**src/rtl/iir_stream_ctrl_if.sv**
```systemverilog
// Sample-memory read, filter feed/return and result-write signals of iir_stream_ctrl.
// The controller is the master; the memories and the filter sit on the slave side.
interface iir_stream_ctrl_if #(
  parameter int DATA_W = 24,
  parameter int ADDR_W = 11
);
  logic              mem_rd_en;
  logic [ADDR_W-1:0] mem_addr;
  logic [DATA_W-1:0] mem_rd_data;

  logic [DATA_W-1:0] iir_data_in;
  logic              iir_data_in_valid;
  logic              iir_pipeline_en;
  logic [DATA_W-1:0] iir_data_out;
  logic              iir_data_out_valid;
  logic              iir_stable;

  logic              out_wr_en;
  logic [ADDR_W-1:0] out_wr_addr;
  logic [DATA_W-1:0] out_wr_data;

  modport master (
    output mem_rd_en, mem_addr, iir_data_in, iir_data_in_valid,
           out_wr_en, out_wr_addr, out_wr_data,
    input  mem_rd_data, iir_pipeline_en, iir_data_out, iir_data_out_valid, iir_stable
  );

  modport slave (
    input  mem_rd_en, mem_addr, iir_data_in, iir_data_in_valid,
           out_wr_en, out_wr_addr, out_wr_data,
    output mem_rd_data, iir_pipeline_en, iir_data_out, iir_data_out_valid, iir_stable
  );
endinterface

```
**src/rtl/iir_stream_ctrl.sv**
```systemverilog
// Streams one frame from sample memory through an IIR filter and writes settled results back.
// Feed is 1 sample/cycle after iir_pipeline_en (1-cycle read latency); results are registered once; DRAIN times out.
module iir_stream_ctrl #(
  parameter int DATA_W    = 24,
  parameter int ADDR_W    = 11,
  parameter int FRAME_LEN = 2048,
  parameter int TIMEOUT   = 256
) (
  input  logic              clk,
  input  logic              rst,
  input  logic              start,
  input  logic              abort,
  iir_stream_ctrl_if.master bus,
  output logic              busy,
  output logic              filter_done,
  output logic              timeout_err
);

  typedef enum logic [2:0] {IDLE, WAIT_EN, FEED, DRAIN, DONE} state_e;

  // One extra counter bit so FRAME_LEN == 2**ADDR_W is representable.
  localparam int CNT_W  = ADDR_W + 1;
  localparam int IDLE_W = $clog2(TIMEOUT + 1);
  localparam logic [CNT_W-1:0]  LAST_ADDR   = CNT_W'(FRAME_LEN - 1);
  localparam logic [CNT_W-1:0]  FRAME_CNT   = CNT_W'(FRAME_LEN);
  localparam logic [IDLE_W-1:0] TIMEOUT_CNT = IDLE_W'(TIMEOUT);

  state_e            state_q, state_d;
  logic [CNT_W-1:0]  rd_cnt_q, rd_cnt_d;
  logic [CNT_W-1:0]  out_cnt_q, out_cnt_d;
  logic [IDLE_W-1:0] idle_cnt_q, idle_cnt_d;
  logic              timeout_err_q, timeout_err_d;
  logic              in_vld_q, in_vld_d;
  logic              wr_en_q, wr_en_d;
  logic [ADDR_W-1:0] wr_addr_q, wr_addr_d;
  logic [DATA_W-1:0] wr_data_q, wr_data_d;
  logic              feeding;
  logic              capture;

  assign feeding = (state_q == FEED);
  assign capture = !abort && (feeding || (state_q == DRAIN)) &&
                   bus.iir_data_out_valid && bus.iir_stable && (out_cnt_q < FRAME_CNT);

  always_comb begin
    state_d       = state_q;
    rd_cnt_d      = rd_cnt_q;
    out_cnt_d     = out_cnt_q;
    idle_cnt_d    = idle_cnt_q;
    timeout_err_d = timeout_err_q;
    in_vld_d      = feeding && !abort;
    wr_en_d       = capture;
    wr_addr_d     = wr_addr_q;
    wr_data_d     = wr_data_q;

    if (capture) begin
      wr_addr_d = out_cnt_q[ADDR_W-1:0];
      wr_data_d = bus.iir_data_out;
      out_cnt_d = out_cnt_q + 1'b1;
    end

    if (abort) begin
      state_d = IDLE;
    end else begin
      unique case (state_q)
        IDLE: begin
          if (start) begin
            state_d       = WAIT_EN;
            rd_cnt_d      = '0;
            out_cnt_d     = '0;
            idle_cnt_d    = '0;
            timeout_err_d = 1'b0;
          end
        end
        WAIT_EN: begin
          if (bus.iir_pipeline_en) state_d = FEED;
        end
        FEED: begin
          rd_cnt_d   = rd_cnt_q + 1'b1;
          idle_cnt_d = '0;
          if (rd_cnt_q == LAST_ADDR) state_d = DRAIN;
        end
        DRAIN: begin
          // Completion wins over a timeout landing on the same cycle.
          idle_cnt_d = capture ? '0 : idle_cnt_q + 1'b1;
          if (out_cnt_d == FRAME_CNT) begin
            state_d = DONE;
          end else if (idle_cnt_d == TIMEOUT_CNT) begin
            state_d       = DONE;
            timeout_err_d = 1'b1;
          end
        end
        DONE:    state_d = IDLE;
        default: state_d = IDLE;
      endcase
    end
  end

  always_ff @(posedge clk) begin
    if (rst) begin
      state_q       <= IDLE;
      rd_cnt_q      <= '0;
      out_cnt_q     <= '0;
      idle_cnt_q    <= '0;
      timeout_err_q <= 1'b0;
      in_vld_q      <= 1'b0;
      wr_en_q       <= 1'b0;
      wr_addr_q     <= '0;
      wr_data_q     <= '0;
    end else begin
      state_q       <= state_d;
      rd_cnt_q      <= rd_cnt_d;
      out_cnt_q     <= out_cnt_d;
      idle_cnt_q    <= idle_cnt_d;
      timeout_err_q <= timeout_err_d;
      in_vld_q      <= in_vld_d;
      wr_en_q       <= wr_en_d;
      wr_addr_q     <= wr_addr_d;
      wr_data_q     <= wr_data_d;
    end
  end

  assign bus.mem_rd_en         = feeding;
  assign bus.mem_addr          = feeding ? rd_cnt_q[ADDR_W-1:0] : '0;
  assign bus.iir_data_in_valid = in_vld_q;
  assign bus.iir_data_in       = in_vld_q ? bus.mem_rd_data : '0;
  assign bus.out_wr_en         = wr_en_q;
  assign bus.out_wr_addr       = wr_addr_q;
  assign bus.out_wr_data       = wr_data_q;

  assign busy        = (state_q == WAIT_EN) || feeding || (state_q == DRAIN);
  assign filter_done = (state_q == DONE);
  assign timeout_err = timeout_err_q;

endmodule

```
**src/flat_wrapper.sv**
```systemverilog
// flat-port wrapper written by rule: the top's interface ports become plain ports
module iir_stream_ctrl_flat 
#(
  parameter int DATA_W    = 24,
  parameter int ADDR_W    = 11,
  parameter int FRAME_LEN = 2048,
  parameter int TIMEOUT   = 256
)
  (clk, rst, start, abort, busy, filter_done, timeout_err, bus_mem_rd_en, bus_mem_addr, bus_iir_data_in, bus_iir_data_in_valid, bus_out_wr_en, bus_out_wr_addr, bus_out_wr_data, bus_mem_rd_data, bus_iir_pipeline_en, bus_iir_data_out, bus_iir_data_out_valid, bus_iir_stable);
  iir_stream_ctrl_if #(.DATA_W(DATA_W), .ADDR_W(ADDR_W)) bus_i ();
  input  logic clk;
  input  logic rst;
  input  logic start;
  input  logic abort;
  output logic busy;
  output logic filter_done;
  output logic timeout_err;
  output wire logic [$bits(bus_i.mem_rd_en)-1:0] bus_mem_rd_en;
  output wire logic [$bits(bus_i.mem_addr)-1:0] bus_mem_addr;
  output wire logic [$bits(bus_i.iir_data_in)-1:0] bus_iir_data_in;
  output wire logic [$bits(bus_i.iir_data_in_valid)-1:0] bus_iir_data_in_valid;
  output wire logic [$bits(bus_i.out_wr_en)-1:0] bus_out_wr_en;
  output wire logic [$bits(bus_i.out_wr_addr)-1:0] bus_out_wr_addr;
  output wire logic [$bits(bus_i.out_wr_data)-1:0] bus_out_wr_data;
  input wire logic [$bits(bus_i.mem_rd_data)-1:0] bus_mem_rd_data;
  input wire logic [$bits(bus_i.iir_pipeline_en)-1:0] bus_iir_pipeline_en;
  input wire logic [$bits(bus_i.iir_data_out)-1:0] bus_iir_data_out;
  input wire logic [$bits(bus_i.iir_data_out_valid)-1:0] bus_iir_data_out_valid;
  input wire logic [$bits(bus_i.iir_stable)-1:0] bus_iir_stable;
  assign bus_mem_rd_en = bus_i.mem_rd_en;
  assign bus_mem_addr = bus_i.mem_addr;
  assign bus_iir_data_in = bus_i.iir_data_in;
  assign bus_iir_data_in_valid = bus_i.iir_data_in_valid;
  assign bus_out_wr_en = bus_i.out_wr_en;
  assign bus_out_wr_addr = bus_i.out_wr_addr;
  assign bus_out_wr_data = bus_i.out_wr_data;
  assign bus_i.mem_rd_data = bus_mem_rd_data;
  assign bus_i.iir_pipeline_en = bus_iir_pipeline_en;
  assign bus_i.iir_data_out = bus_iir_data_out;
  assign bus_i.iir_data_out_valid = bus_iir_data_out_valid;
  assign bus_i.iir_stable = bus_iir_stable;
  iir_stream_ctrl #(.DATA_W(DATA_W), .ADDR_W(ADDR_W), .FRAME_LEN(FRAME_LEN), .TIMEOUT(TIMEOUT)) u_core (.clk(clk), .rst(rst), .start(start), .abort(abort), .bus(bus_i), .busy(busy), .filter_done(filter_done), .timeout_err(timeout_err));
endmodule
```
**config.mk**
```make
export PLATFORM = asap7
export DESIGN_NAME = iir_stream_ctrl_flat
export DESIGN_NICKNAME = d
export VERILOG_FILES = /design/src/rtl/iir_stream_ctrl_if.sv /design/src/rtl/iir_stream_ctrl.sv /design/src/flat_wrapper.sv
export SDC_FILE = /design/constraint.sdc
export NUM_CORES = 1
export LEC_CHECK = 0
export BUFFER_PORTS_ARGS = -buffer_cell BUFx2_ASAP7_75t_R
export CORE_ASPECT_RATIO = 1.4
export CORE_MARGIN = 1.5
export CORE_UTILIZATION = 35
export CORNER = BC
export DETAILED_ROUTE_END_ITERATION = 6
export HOLD_SLACK_MARGIN = 3.0
export SKIP_CTS_REPAIR_TIMING = 1
export SYNTH_ARGS = -nofsm -noshare
export SYNTH_HDL_FRONTEND = slang
export SYNTH_SLANG_ARGS = --single-unit
export TNS_END_PERCENT = 10
```
**constraint.sdc**
```tcl
# times in ps, capacitances in fF
create_clock -name clk -period 334 [get_ports clk]
set_input_delay 66.8 -clock clk [delete_from_list [all_inputs] [get_ports clk]]
set_output_delay 66.8 -clock clk [all_outputs]
set_load 1 [all_outputs]
```
**asap7_excerpts/config.mk**
```make
# Excerpt of asap7/config.mk
# A value set with ?= is a default, which the design's own settings replace.
export DONT_USE_CELLS          = *x1p*_ASAP7* *xp*_ASAP7*
export DONT_USE_CELLS          += SDF* ICG*
export MIN_ROUTING_LAYER       ?= M2
export MIN_CLK_ROUTING_LAYER   ?= M4
export MAX_ROUTING_LAYER       ?= M7
```
**asap7_excerpts/tech.lef**
```lef
# Excerpt of asap7/lef/asap7_tech_1x_201209.lef
LAYER M1
  TYPE ROUTING ;
  DIRECTION VERTICAL ;
  PITCH 0.036 ;
  WIDTH 0.018 ;
END M1
LAYER M2
  TYPE ROUTING ;
  DIRECTION HORIZONTAL ;
  WIDTH 0.018 ;
  PITCH 0.045 0.036 ;
END M2
LAYER M3
  TYPE ROUTING ;
  DIRECTION VERTICAL ;
  PITCH 0.036 ;
  WIDTH 0.018 ;
END M3
LAYER M4
  TYPE ROUTING ;
  DIRECTION HORIZONTAL ;
  PITCH 0.048 ;
  WIDTH 0.024 ;
END M4
LAYER M5
  TYPE ROUTING ;
  DIRECTION VERTICAL ;
  PITCH 0.048 ;
  WIDTH 0.024 ;
END M5
LAYER M6
  TYPE ROUTING ;
  DIRECTION HORIZONTAL ;
  PITCH 0.064 ;
  WIDTH 0.032 ;
END M6
LAYER M7
  TYPE ROUTING ;
  DIRECTION VERTICAL ;
  PITCH 0.064 ;
  WIDTH 0.032 ;
  TYPE ROUTING ;
  DIRECTION VERTICAL ;
END M7
# Excerpt of asap7/lef/asap7sc7p5t_28_R_1x_220121a.lef
SITE asap7sc7p5t
  CLASS CORE ;
  SIZE 0.054 BY 0.270 ;
END asap7sc7p5t
```
**asap7_excerpts/setRC.tcl**
```tcl
# Excerpt of asap7/setRC.tcl
# Resistance in kohm and capacitance in fF, per um of wire. Final timing uses extracted values instead.
set_layer_rc -layer M2 -resistance 4.62311E-02 -capacitance 1.84542E-01
set_layer_rc -layer M3 -resistance 3.63251E-02 -capacitance 1.53955E-01
set_layer_rc -layer M4 -resistance 2.03083E-02 -capacitance 1.89434E-01
set_layer_rc -layer M5 -resistance 1.93005E-02 -capacitance 1.71593E-01
set_layer_rc -layer M6 -resistance 1.18619E-02 -capacitance 1.76146E-01
set_layer_rc -layer M7 -resistance 1.25311E-02 -capacitance 1.47030E-01
set_wire_rc -signal -resistance 3.23151E-02 -capacitance 1.73323E-01
set_wire_rc -clock -resistance 5.13971E-02 -capacitance 1.44549E-01
```
**asap7_excerpts/cells.lib**
```liberty
/* Excerpt of the cell library that the flow read, with its values unchanged. It holds, for a
   selection of cell families, the type with the most total area after synthesis of run 1. Some
   cells of the worst setup path after synthesis of run 1 are included. Some of that path's arcs
   have their delay table, with only the index points near the path's slews and loads. Units and
   nominal conditions, the same in each file, are given once. Other cells, attributes and tables are
   omitted. */
/* asap7/lib/NLDM/asap7sc7p5t_INVBUF_RVT_FF_nldm_220122.lib.gz */
library (asap7sc7p5t_INVBUF_RVT_FF_nldm_211120) {
  delay_model : table_lookup;
  capacitive_load_unit (1,ff);
  leakage_power_unit : "1pW";
  time_unit : "1ps";
  voltage_unit : "1V";
  input_threshold_pct_fall : 50;
  input_threshold_pct_rise : 50;
  nom_temperature : 0;
  nom_voltage : 0.77;
  output_threshold_pct_fall : 50;
  output_threshold_pct_rise : 50;
  slew_lower_threshold_pct_fall : 10;
  slew_lower_threshold_pct_rise : 10;
  slew_upper_threshold_pct_fall : 90;
  slew_upper_threshold_pct_rise : 90;
  operating_conditions (PVT_0P77V_0C) {
    process : 1;
    temperature : 0;
    voltage : 0.77;
  }
  lu_table_template (delay_template_7x7_x1) {
    variable_1 : input_net_transition;
    variable_2 : total_output_net_capacitance;
  }
  cell (BUFx2_ASAP7_75t_R) {
    area : 0.0729;
    pin (Y) {
      direction : output;
      function : "A";
      timing () {
        related_pin : "A";
        timing_sense : positive_unate;
        timing_type : combinational;
        cell_fall (delay_template_7x7_x1) {
          index_1 ("5, 10, 20");
          index_2 ("2.88, 5.76, 11.52");
          values ( \
            "15.6055, 19.421, 26.363", \
            "17.2451, 21.0313, 27.9712", \
            "20.3794, 24.1683, 31.066" \
          );
        }
      }
    }
    pin (A) {
      direction : input;
      capacitance : 0.577042;
    }
  }
  cell (BUFx3_ASAP7_75t_R) {
    area : 0.08748;
    pin (Y) {
      direction : output;
      function : "A";
      timing () {
        related_pin : "A";
        timing_sense : positive_unate;
        timing_type : combinational;
        cell_fall (delay_template_7x7_x1) {
          index_1 ("10, 20");
          index_2 ("2.88, 5.76, 11.52");
          values ( \
            "15.4008, 18.1104, 22.91", \
            "18.4813, 21.196, 26.0084" \
          );
        }
      }
    }
    pin (A) {
      direction : input;
      capacitance : 0.693513;
    }
  }
}
/* asap7/lib/NLDM/asap7sc7p5t_OA_RVT_FF_nldm_211120.lib.gz */
library (asap7sc7p5t_OA_RVT_FF_nldm_211120) {
  cell (OA211x2_ASAP7_75t_R) {
    area : 0.11664;
    leakage_power () {
      value : 109.87;
    }
    pin (Y) {
      direction : output;
      function : "(A1 * B * C) + (A2 * B * C)";
    }
    pin (A1) {
      direction : input;
      capacitance : 0.541166;
    }
    pin (A2) {
      direction : input;
      capacitance : 0.570419;
    }
    pin (B) {
      direction : input;
      capacitance : 0.437017;
    }
    pin (C) {
      direction : input;
      capacitance : 0.447261;
    }
  }
}
/* asap7/lib/NLDM/asap7sc7p5t_SIMPLE_RVT_FF_nldm_211120.lib.gz */
library (asap7sc7p5t_SIMPLE_RVT_FF_nldm_250407) {
  lu_table_template (delay_template_7x7) {
    variable_1 : input_net_transition;
    variable_2 : total_output_net_capacitance;
  }
  cell (AND2x2_ASAP7_75t_R) {
    area : 0.08748;
    cell_leakage_power : 91.3895;
    leakage_power () {
      value : 91.3895;
    }
    pin (Y) {
      direction : output;
      function : "(A * B)";
      timing () {
        related_pin : "B";
        timing_sense : positive_unate;
        timing_type : combinational;
        cell_rise (delay_template_7x7) {
          index_1 ("5, 10");
          index_2 ("1.44, 2.88");
          values ( \
            "14.5526, 17.064", \
            "16.0074, 18.5079" \
          );
        }
      }
    }
    pin (A) {
      direction : input;
      capacitance : 0.565527;
    }
    pin (B) {
      direction : input;
      capacitance : 0.577011;
    }
  }
  cell (NAND2x1_ASAP7_75t_R) {
    area : 0.08748;
    cell_leakage_power : 73.0228;
    leakage_power () {
      value : 73.0228;
    }
    pin (Y) {
      direction : output;
      function : "(!A) + (!B)";
    }
    pin (A) {
      direction : input;
      capacitance : 1.07898;
    }
    pin (B) {
      direction : input;
      capacitance : 1.08055;
    }
  }
  cell (OR2x2_ASAP7_75t_R) {
    area : 0.08748;
    cell_leakage_power : 106.799;
    leakage_power () {
      value : 106.799;
    }
    pin (Y) {
      direction : output;
      function : "(A) + (B)";
    }
    pin (A) {
      direction : input;
      capacitance : 0.574119;
    }
    pin (B) {
      direction : input;
      capacitance : 0.572042;
    }
  }
  cell (OR3x4_ASAP7_75t_R) {
    area : 0.13122;
    pin (Y) {
      direction : output;
      function : "(A) + (B) + (C)";
      timing () {
        related_pin : "A";
        timing_sense : positive_unate;
        timing_type : combinational;
        cell_fall (delay_template_7x7) {
          index_1 ("10, 20");
          index_2 ("2.88, 5.76");
          values ( \
            "33.7907, 37.1759", \
            "36.5807, 39.9596" \
          );
        }
      }
    }
    pin (A) {
      direction : input;
      capacitance : 0.654447;
    }
    pin (B) {
      direction : input;
      capacitance : 0.61331;
    }
    pin (C) {
      direction : input;
      capacitance : 0.642274;
    }
  }
  cell (OR5x1_ASAP7_75t_R) {
    area : 0.11664;
    pin (Y) {
      direction : output;
      function : "(A) + (B) + (C) + (D) + (E)";
      timing () {
        related_pin : "D";
        timing_sense : positive_unate;
        timing_type : combinational;
        cell_fall (delay_template_7x7) {
          index_1 ("10, 20");
          index_2 ("1.44, 2.88");
          values ( \
            "35.1254, 40.2692", \
            "36.7786, 41.9195" \
          );
        }
      }
    }
    pin (A) {
      direction : input;
      capacitance : 0.56734;
    }
    pin (B) {
      direction : input;
      capacitance : 0.522478;
    }
    pin (C) {
      direction : input;
      capacitance : 0.520474;
    }
    pin (D) {
      direction : input;
      capacitance : 0.52088;
    }
    pin (E) {
      direction : input;
      capacitance : 0.561649;
    }
  }
  cell (XOR2x2_ASAP7_75t_R) {
    area : 0.16038;
    pin (Y) {
      direction : output;
      function : "(A * !B) + (!A * B)";
      timing () {
        related_pin : "B";
        timing_sense : non_unate;
        timing_type : combinational;
        cell_rise (delay_template_7x7) {
          index_1 ("5, 10, 20, 40");
          index_2 ("1.44, 2.88");
          values ( \
            "23.7563, 26.3745", \
            "25.3921, 28.0178", \
            "28.3523, 30.9757", \
            "32.7811, 35.3928" \
          );
        }
      }
    }
    pin (A) {
      direction : input;
      capacitance : 0.995826;
    }
    pin (B) {
      direction : input;
      capacitance : 1.08174;
    }
  }
}
/* asap7/lib/NLDM/asap7sc7p5t_SEQ_RVT_FF_nldm_220123.lib */
library (asap7sc7p5t_SEQ_RVT_FF_nldm_220123) {
  cell (DFFHQNx1_ASAP7_75t_R) {
    area : 0.2916;
    leakage_power () {
      value : 150.698;
    }
    pin (QN) {
      direction : output;
      function : "IQN";
    }
    pin (CLK) {
      direction : input;
      capacitance : 0.52201;
    }
    pin (D) {
      direction : input;
      capacitance : 0.62135;
    }
    ff (IQN,IQNN) {
      clocked_on : "CLK";
      next_state : "!D";
    }
  }
}
```
==> Cells and area after synthesis of run 1, for the excerpt's cell types <==
{ "synth_cell_usage": {"columns": ["cell", "count", "area_um2"], "rows": [
  ["DFFHQNx1", 74, 21.578],
  ["OA211x2", 37, 4.316],
  ["AND2x2", 44, 3.849],
  ["OR2x2", 35, 3.062],
  ["NAND2x1", 29, 2.537],
  ["XOR2x2", 10, 1.604],
  ["BUFx2", 19, 1.385],
  ["OR5x1", 6, 0.700],
  ["OR3x4", 2, 0.262],
  ["BUFx3", 1, 0.087],
  ["types not in the excerpt (25)", 160, 13.793],
  ["total", 417, 53.173]
]} }

==> Slew, load and delay along the worst setup path after synthesis of run 1 <==
OpenSTA, ideal clock, no wires.
{ "synth_path_start": {"path_type": "input port to flip-flop", "input_arrival_ps": 66.8} }
{ "synth_arcs": {"columns": ["cell", "pins", "edges", "in_slew_ps", "output_load_fF", "cell_delay_ps"], "rows": [
  ["BUFx2", "A to Y", "fall to fall", 0.0, 5.72, 17.8],
  ["OR5x1", "D to Y", "fall to fall", 17.2, 1.96, 38.2],
  ["BUFx3", "A to Y", "fall to fall", 18.0, 8.58, 22.9],
  ["BUFx2", "A to Y", "fall to fall", 17.4, 5.74, 23.3],
  ["OR3x4", "A to Y", "fall to fall", 17.3, 1.68, 34.4],
  ["XOR2x2", "B to Y", "fall to rise", 12.4, 0.58, 24.5],
  ["AND2x2", "B to Y", "rise to rise", 6.9, 0.62, 13.7]
]} }
{ "synth_path_end": {"t_arrival_ps": 241.6, "t_required_ps": 319.0, "setup_slack_ps": 77.4} }

==> impl_metrics.py, run 1 <==
metrics = {
    "pwr": {
        "ir_drop_v": 0.00325,
        "power_leakage_uw": 0.0448,
        "powerDensity_nw_per_um2": 10000,
    },
    "synth": {
        "synth_cell_types": 35,
        "synth_top_cells_by_count": "DFFHQNx1 (74), INVx1 (54), AND2x2 (44), OA211x2 (37), OR2x2 (35)",
        "syn_nets": 472,
        "ys.flop_type": "DFFHQNx1",
        "synth_top_cell_by_area": "DFFHQNx1",
        "synthCells": 417,
        "syn_area_um2": 53.2,
        "ys_top_cells_by_area": "DFFHQNx1 (41%), OA211x2 (8.1%), AND2x2 (7.2%)",
        "ys_seq_area_frac": 0.406,
        "synth-seq-cells": 74,
        "yosysTopAreaCellShare": 0.406,
        "synth_warnings": 1,
        "synthArstFlopShare": 0,
        "avgSynthCellArea_um2": 0.128,
        "synth.most_common_cell": "DFFHQNx1",
    },
    "setup_path": {
        "path_cells": "INVx4 -> OR3x1 -> INVx2 -> AND2x2 -> BUFx2",
        "cp_data_required_time_ps": 267,
        "cp-end-kind": "primary output",
        "cpPeakStageDelay_ps": 64,
        "crit_fanout": 10,
        "crit_slowest_cell": "DFFHQNx1",
        "cp.arrival_ps": 234,
        "r2r_slack_ps": 54,
        "r2r_cells": 6,
        "critPathLaunchType": "flip-flop",
        "path_class": "reg -> out",
        "reg2reg_to": "u_core.out_cnt_q[4]$_SDFF_PP0_",
        "worstReg2RegStart": "u_core.state_q[2]$_SDFFE_PP0P_",
    },
    "clocking": {
        "numCtsBuffers": 9,
        "tritoncts": "done",
        "path_clk_slew_ps": 17,
        "clock-sinks": 74,
        "cts_buffer_depth": 2,
        "clock_latency_ps": 47,
        "cts_root_buf": "BUFx4",
        "htreeDepth": 3,
    },
    "layout": {
        "drive_gt1_frac": 0.547,
        "final_area_um2": 66.2,
        "antenna_cells": 0,
        "final_net_count": 593,
        "synthToLayoutAreaGrowth_pct": 24.5,
    },
    "global_routing": {
        "grt_overflow": 0,
        "grt_usage": 0.0596,
        "grt_pass1_vias": 3840,
        "grt_max_degree": 36,
        "grt_pass1_wl_um": 1860,
    },
    "place": {
        "numPortBuffers": 130,
        "place_ws_ps": 41.1,
        "dp_hpwl_um": 897,
        "gp_congestion": 0.542,
        "placed_area_um2": 64.2,
    },
    "route": {
        "dr.pass1.iters": 3,
        "drc_errors": 0,
        "drt_iter0_drc": 127,
        "num_vias": 3845,
        "wl_per_cell_um": 1.77,
        "wirelength_um": 1150,
        "final_antenna_net_count": 0,
        "via_per_inst": 5.92,
    },
    "timing": {
        "worst_slack_ps": 32.8,
        "finalCritPeriodShare": 0.902,
        "slew_violations": 0,
        "fin_setup_tns_ps": 0,
        "hold_viol_final": 0,
        "period_minus_slack_ps": 301,
        "max_slew_margin": 0.571,
        "worst_pin_slew_ps": 137,
        "rsz0062_at_grt": "false",
        "skew_ps": 3.31,
        "setup_viol": 0,
        "max_freq_mhz": 3320,
    },
    "hold_path": {
        "worstHoldPathType": "in -> reg",
        "hold_path_end": "u_core.rd_cnt_q[0]$_SDFFE_PP0P_",
        "worst_hold_startpoint": "rst",
        "holdPathStages": 2,
    },
    "floorplanning": {
        "die_x_um": 13.4,
        "rows": 53,
        "ios": 131,
        "start_util": 0.358,
        "die_h_um": 17.6,
        "fp.coreArea_um2": 148,
        "die_area_um2": 236,
    },
    "outcome": {
        "outcome": "complete, no violations",
    },
    "job": {
        "maxCapViolCount": 0,
    },
}
==> final cells by class <==
class                   instances  area, um2
inverters                      56       2.51
clock buffers                  14       1.85
multi-input cells             264       27.2
well taps                     106       3.09
repair buffers                133       9.80
fillers                       815       82.2
clock inverters                 2      0.175
flip-flops and latches         74       21.6
==> worst max-delay path: cells and delay by family (launching register included) <==
family                 cells  cell delay (ps)
and+or+nand+nor            2               71
buffers and inverters      3               51
DFF                        1               64
==> cells in the final DEF (no fill, tap or decap), drive strengths merged, types with 3 or more instances in the layout <==
master and n:
BUF 147, DFFHQN 74, INV 58, AND2 44
OA211 37, OR2 36, NAND2 29, AND3 19
OR3 19, NOR2 17, XOR2 10, OAI21 7
OR5 6, OA21 6, OR4 5, NOR3 5
AO21 5, AOI21 4, AND5 3
==> metal layers <==
layer,routed length (um),up-vias,track usage
M7,0,-,0
M6,0,0,0
M5,66,0,0.0249
M4,94,85,0.0219
M3,525,217,0.115
M2,461,1929,0.129
M1,-,1614,-
==> metrics by stage <==
| stage | cells | total power [uW] | utilization | hold WS (ps) |
|---|---|---|---|---|
| CTS | 649 | 670 | 0.446 | 40.0 |
| finish | 649 | 665 | 0.446 | 40.3 |
| global placement | 633 | 414 | 0.433 | 40.2 |
| floorplan | 417 | 394 | - | 37.1 |
| detailed placement | 633 | 414 | 0.433 | 40.6 |
| global route | 649 | 681 | 0.446 | 39.4 |
==> power by group <==
part           internal (uW)  switching, uW  leakage [uW]
combinational           30.5           29.4        0.0309
clock                    143            121       0.00167
sequential               339           2.79        0.0122
==> logic make-up (layout without fill, tap and decap cells) <==
logic type / Yosys count / after routing / share of synthesized area
compound gates: 67 / 67 / 0.154
flops: 74 / 74 / 0.406
simple gates: 185 / 185 / 0.321
xor+xnor: 12 / 12 / 0.0362
buf+inv: 79 / 205 / 0.0825
==> worst max-delay path by stage <==
stage	cells past startpoint	start	to	slack, ps
2_1_floorplan	7	abort	u_core.out_cnt_q[7]$_SDFF_PP0_	77
3_3_place_gp	6	abort	u_core.out_cnt_q[4]$_SDFF_PP0_	46
5_1_grt	5	u_core.state_q[2]$_SDFFE_PP0P_	bus_mem_addr[5]	19
6_report	5	u_core.state_q[2]$_SDFFE_PP0P_	bus_mem_addr[0]	33
3_5_place_dp	6	abort	u_core.out_cnt_q[4]$_SDFF_PP0_	41
4_1_cts	5	u_core.state_q[2]$_SDFFE_PP0P_	bus_mem_addr[4]	30
==> sequential cells by signal, summed over array words and instances, names as in the netlist <==
register,count
u_core.bus.out_wr_data,24
u_core.out_cnt_q,12
u_core.rd_cnt_q,12
u_core.bus.out_wr_addr,11
u_core.idle_cnt_q,9
u_core.state_q,3
u_core.bus.iir_data_in_valid,1
u_core.bus.out_wr_en,1
u_core.timeout_err,1
No activity file was read; power rests on OpenSTA's default activity.
==> inputs of run 2 (changes only) <==
Settings changed: CORE_ASPECT_RATIO 1.4 to 0.6, GPL_TIMING_DRIVEN set to 0.
==> run 2 against run 1 <==
  * Worst hold slack worse by 1.4 ps
  * Sequential share of layout area is 0.14 points lower
  * Critical path type unchanged
  * Final area is 0.44% higher
  * Global-route usage is 0.26 points higher
  * Non-clock buffer count is 18 higher
  * Critical path depth is 2 higher
  * Fmax is 5.8% higher
  * Utilization is 1.0 points higher
  * Setup slack better by 16 ps
  * Count of clock-buffer cells in the layout stayed put
==> impl_metrics.py, run 2 (synthesized netlist as in run 1, its figures left out) <==
metrics = {
    "route": {
        "drt_iter0_drc": 91,
        "wl_per_cell_um": 1.96,
        "wl_m2_um": 589,
        "final_antenna_net_count": 0,
        "dr.pass1.iters": 3,
        "wl_m4_um": 124,
        "via_per_inst": 6.45,
        "num_vias": 4046,
        "drc_errors": 0,
        "wirelength_um": 1230,
        "m3_length_um": 453,
    },
    "clocking": {
        "htreeDepth": 3,
        "clock-sinks": 74,
        "clock_latency_ps": 46,
        "cts_root_buf": "BUFx4",
        "numCtsBuffers": 9,
        "tritoncts": "done",
        "cts_buffer_depth": 2,
        "path_clk_slew_ps": 17,
    },
    "setup_path": {
        "r2r_slack_ps": 89,
        "critPathTopFamily": "buffers and inverters",
        "path_cells": "BUFx4f -> INVx4 -> OR3x1 -> BUFx2 -> INVx2 -> AND2x2 -> BUFx2",
        "crit_slowest_cell": "DFFHQNx1",
        "cp-end-kind": "primary output",
        "cp.arrival_ps": 218,
        "cpPeakStageDelay_ps": 39,
        "path_class": "reg -> out",
        "cp_common_cell": "BUFx2",
        "critPathLaunchType": "flip-flop",
        "critPathBufInv": 5,
        "crit_fanout": 10,
        "cp_data_required_time_ps": 267,
    },
    "global_routing": {
        "grt_pass1_wl_um": 1950,
        "grt_pass1_vias": 3786,
        "grt_max_degree": 12,
        "grt_usage": 0.0622,
        "grt_overflow": 0,
    },
    "timing": {
        "finalCritPeriodShare": 0.853,
        "hold_ws_ps": 38.9,
        "max_freq_mhz": 3510,
        "max_slew_margin": 0.863,
        "skew_ps": 2.76,
        "worst_pin_slew_ps": 43.8,
        "slew_violations": 0,
        "rsz0062_at_grt": "false",
        "setup_viol": 0,
        "period_minus_slack_ps": 285,
        "hold_viol_final": 0,
        "fin_setup_tns_ps": 0,
    },
    "place": {
        "numPortBuffers": 128,
        "dp_hpwl_um": 992,
        "gp_congestion": 0.534,
    },
    "floorplanning": {
        "rows": 34,
        "die_x_um": 18.9,
        "die_area_um2": 237,
        "fp.coreArea_um2": 146,
        "start_util": 0.365,
        "die_h_um": 12.5,
        "ios": 131,
    },
    "layout": {
        "mostFrequentLayoutCells": "BUFx2 (148), DFFHQNx1 (74), INVx1 (54)",
        "final_net_count": 611,
        "synthToLayoutAreaGrowth_pct": 25.1,
        "final_common_cell": "BUFx2",
        "antenna_cells": 0,
        "largest_reg_flops": 24,
        "drive_gt1_frac": 0.560,
        "nFillCells": 756,
    },
    "pwr": {
        "power_leakage_uw": 0.0465,
        "powerDensity_nw_per_um2": 10100,
        "ir_drop_v": 0.00292,
    },
    "outcome": {
        "outcome": "complete, no violations",
    },
    "job": {
        "maxCapViolCount": 0,
    },
    "hold_path": {
        "worstHoldPathType": "in -> reg",
    },
}
==> run 2: cell count changes in the layout (fill, tap and decap cells not counted), sizes merged <==
cell  change
BUF      +18
INV       -2
==> run 2: cell type report <==
cell class,count,area (um2),area share
plain buffers,23,1.88,0.0283
clock buffers,14,2.01,0.0303
inverters,56,2.51,0.0377
multi-input cells,264,27.2,0.409
flip-flops and latches,74,21.6,0.324
well taps,68,1.98,0.0298
repair buffers,128,9.33,0.140
==> run 2: worst paths after layout <==
path | from | to | cells after the start
max reg2reg | u_core.state_q[2]$_SDFFE_PP0P_ | u_core.out_cnt_q[7]$_SDFF_PP0_ | 8
min reg2reg | u_core.out_cnt_q[11]$_SDFF_PP0_ | u_core.out_cnt_q[11]$_SDFF_PP0_ | 1
min | rst | u_core.rd_cnt_q[0]$_SDFFE_PP0P_ | 2
max | u_core.state_q[2]$_SDFFE_PP0P_ | bus_mem_addr[0] | 7
==> run 2: stage by stage <==
step	total power (uW)	area, um2	worst slack (ps)	cells	util
2_1_floorplan	394	53.2	77.4	417	-
3_3_place_gp	418	64.5	61.4	613	0.442
3_5_place_dp	418	64.5	62.5	613	0.442
4_1_cts	678	66.5	47.9	627	0.456
5_1_grt	690	66.5	38.8	627	0.456
6_report	673	66.5	49.2	627	0.456
==> run 2: routing by layer <==
layer,share of wire,vias to the layer above,GRT usage
M5,0.048,0,0.0218
M7,0,-,0
M2,0.48,2093,0.159
M1,-,1648,-
M6,0,0,0
M4,0.10,68,0.0314
M3,0.37,237,0.0961
==> run 2: where the power goes <==
part	total [uW]	internal, uW	switching [uW]	leakage, uW
combinational	64.3	33.1	31.2	0.0325
sequential	341	339	2.20	0.0122
clock	268	155	113	0.00173
total	673	527	146	0.0465
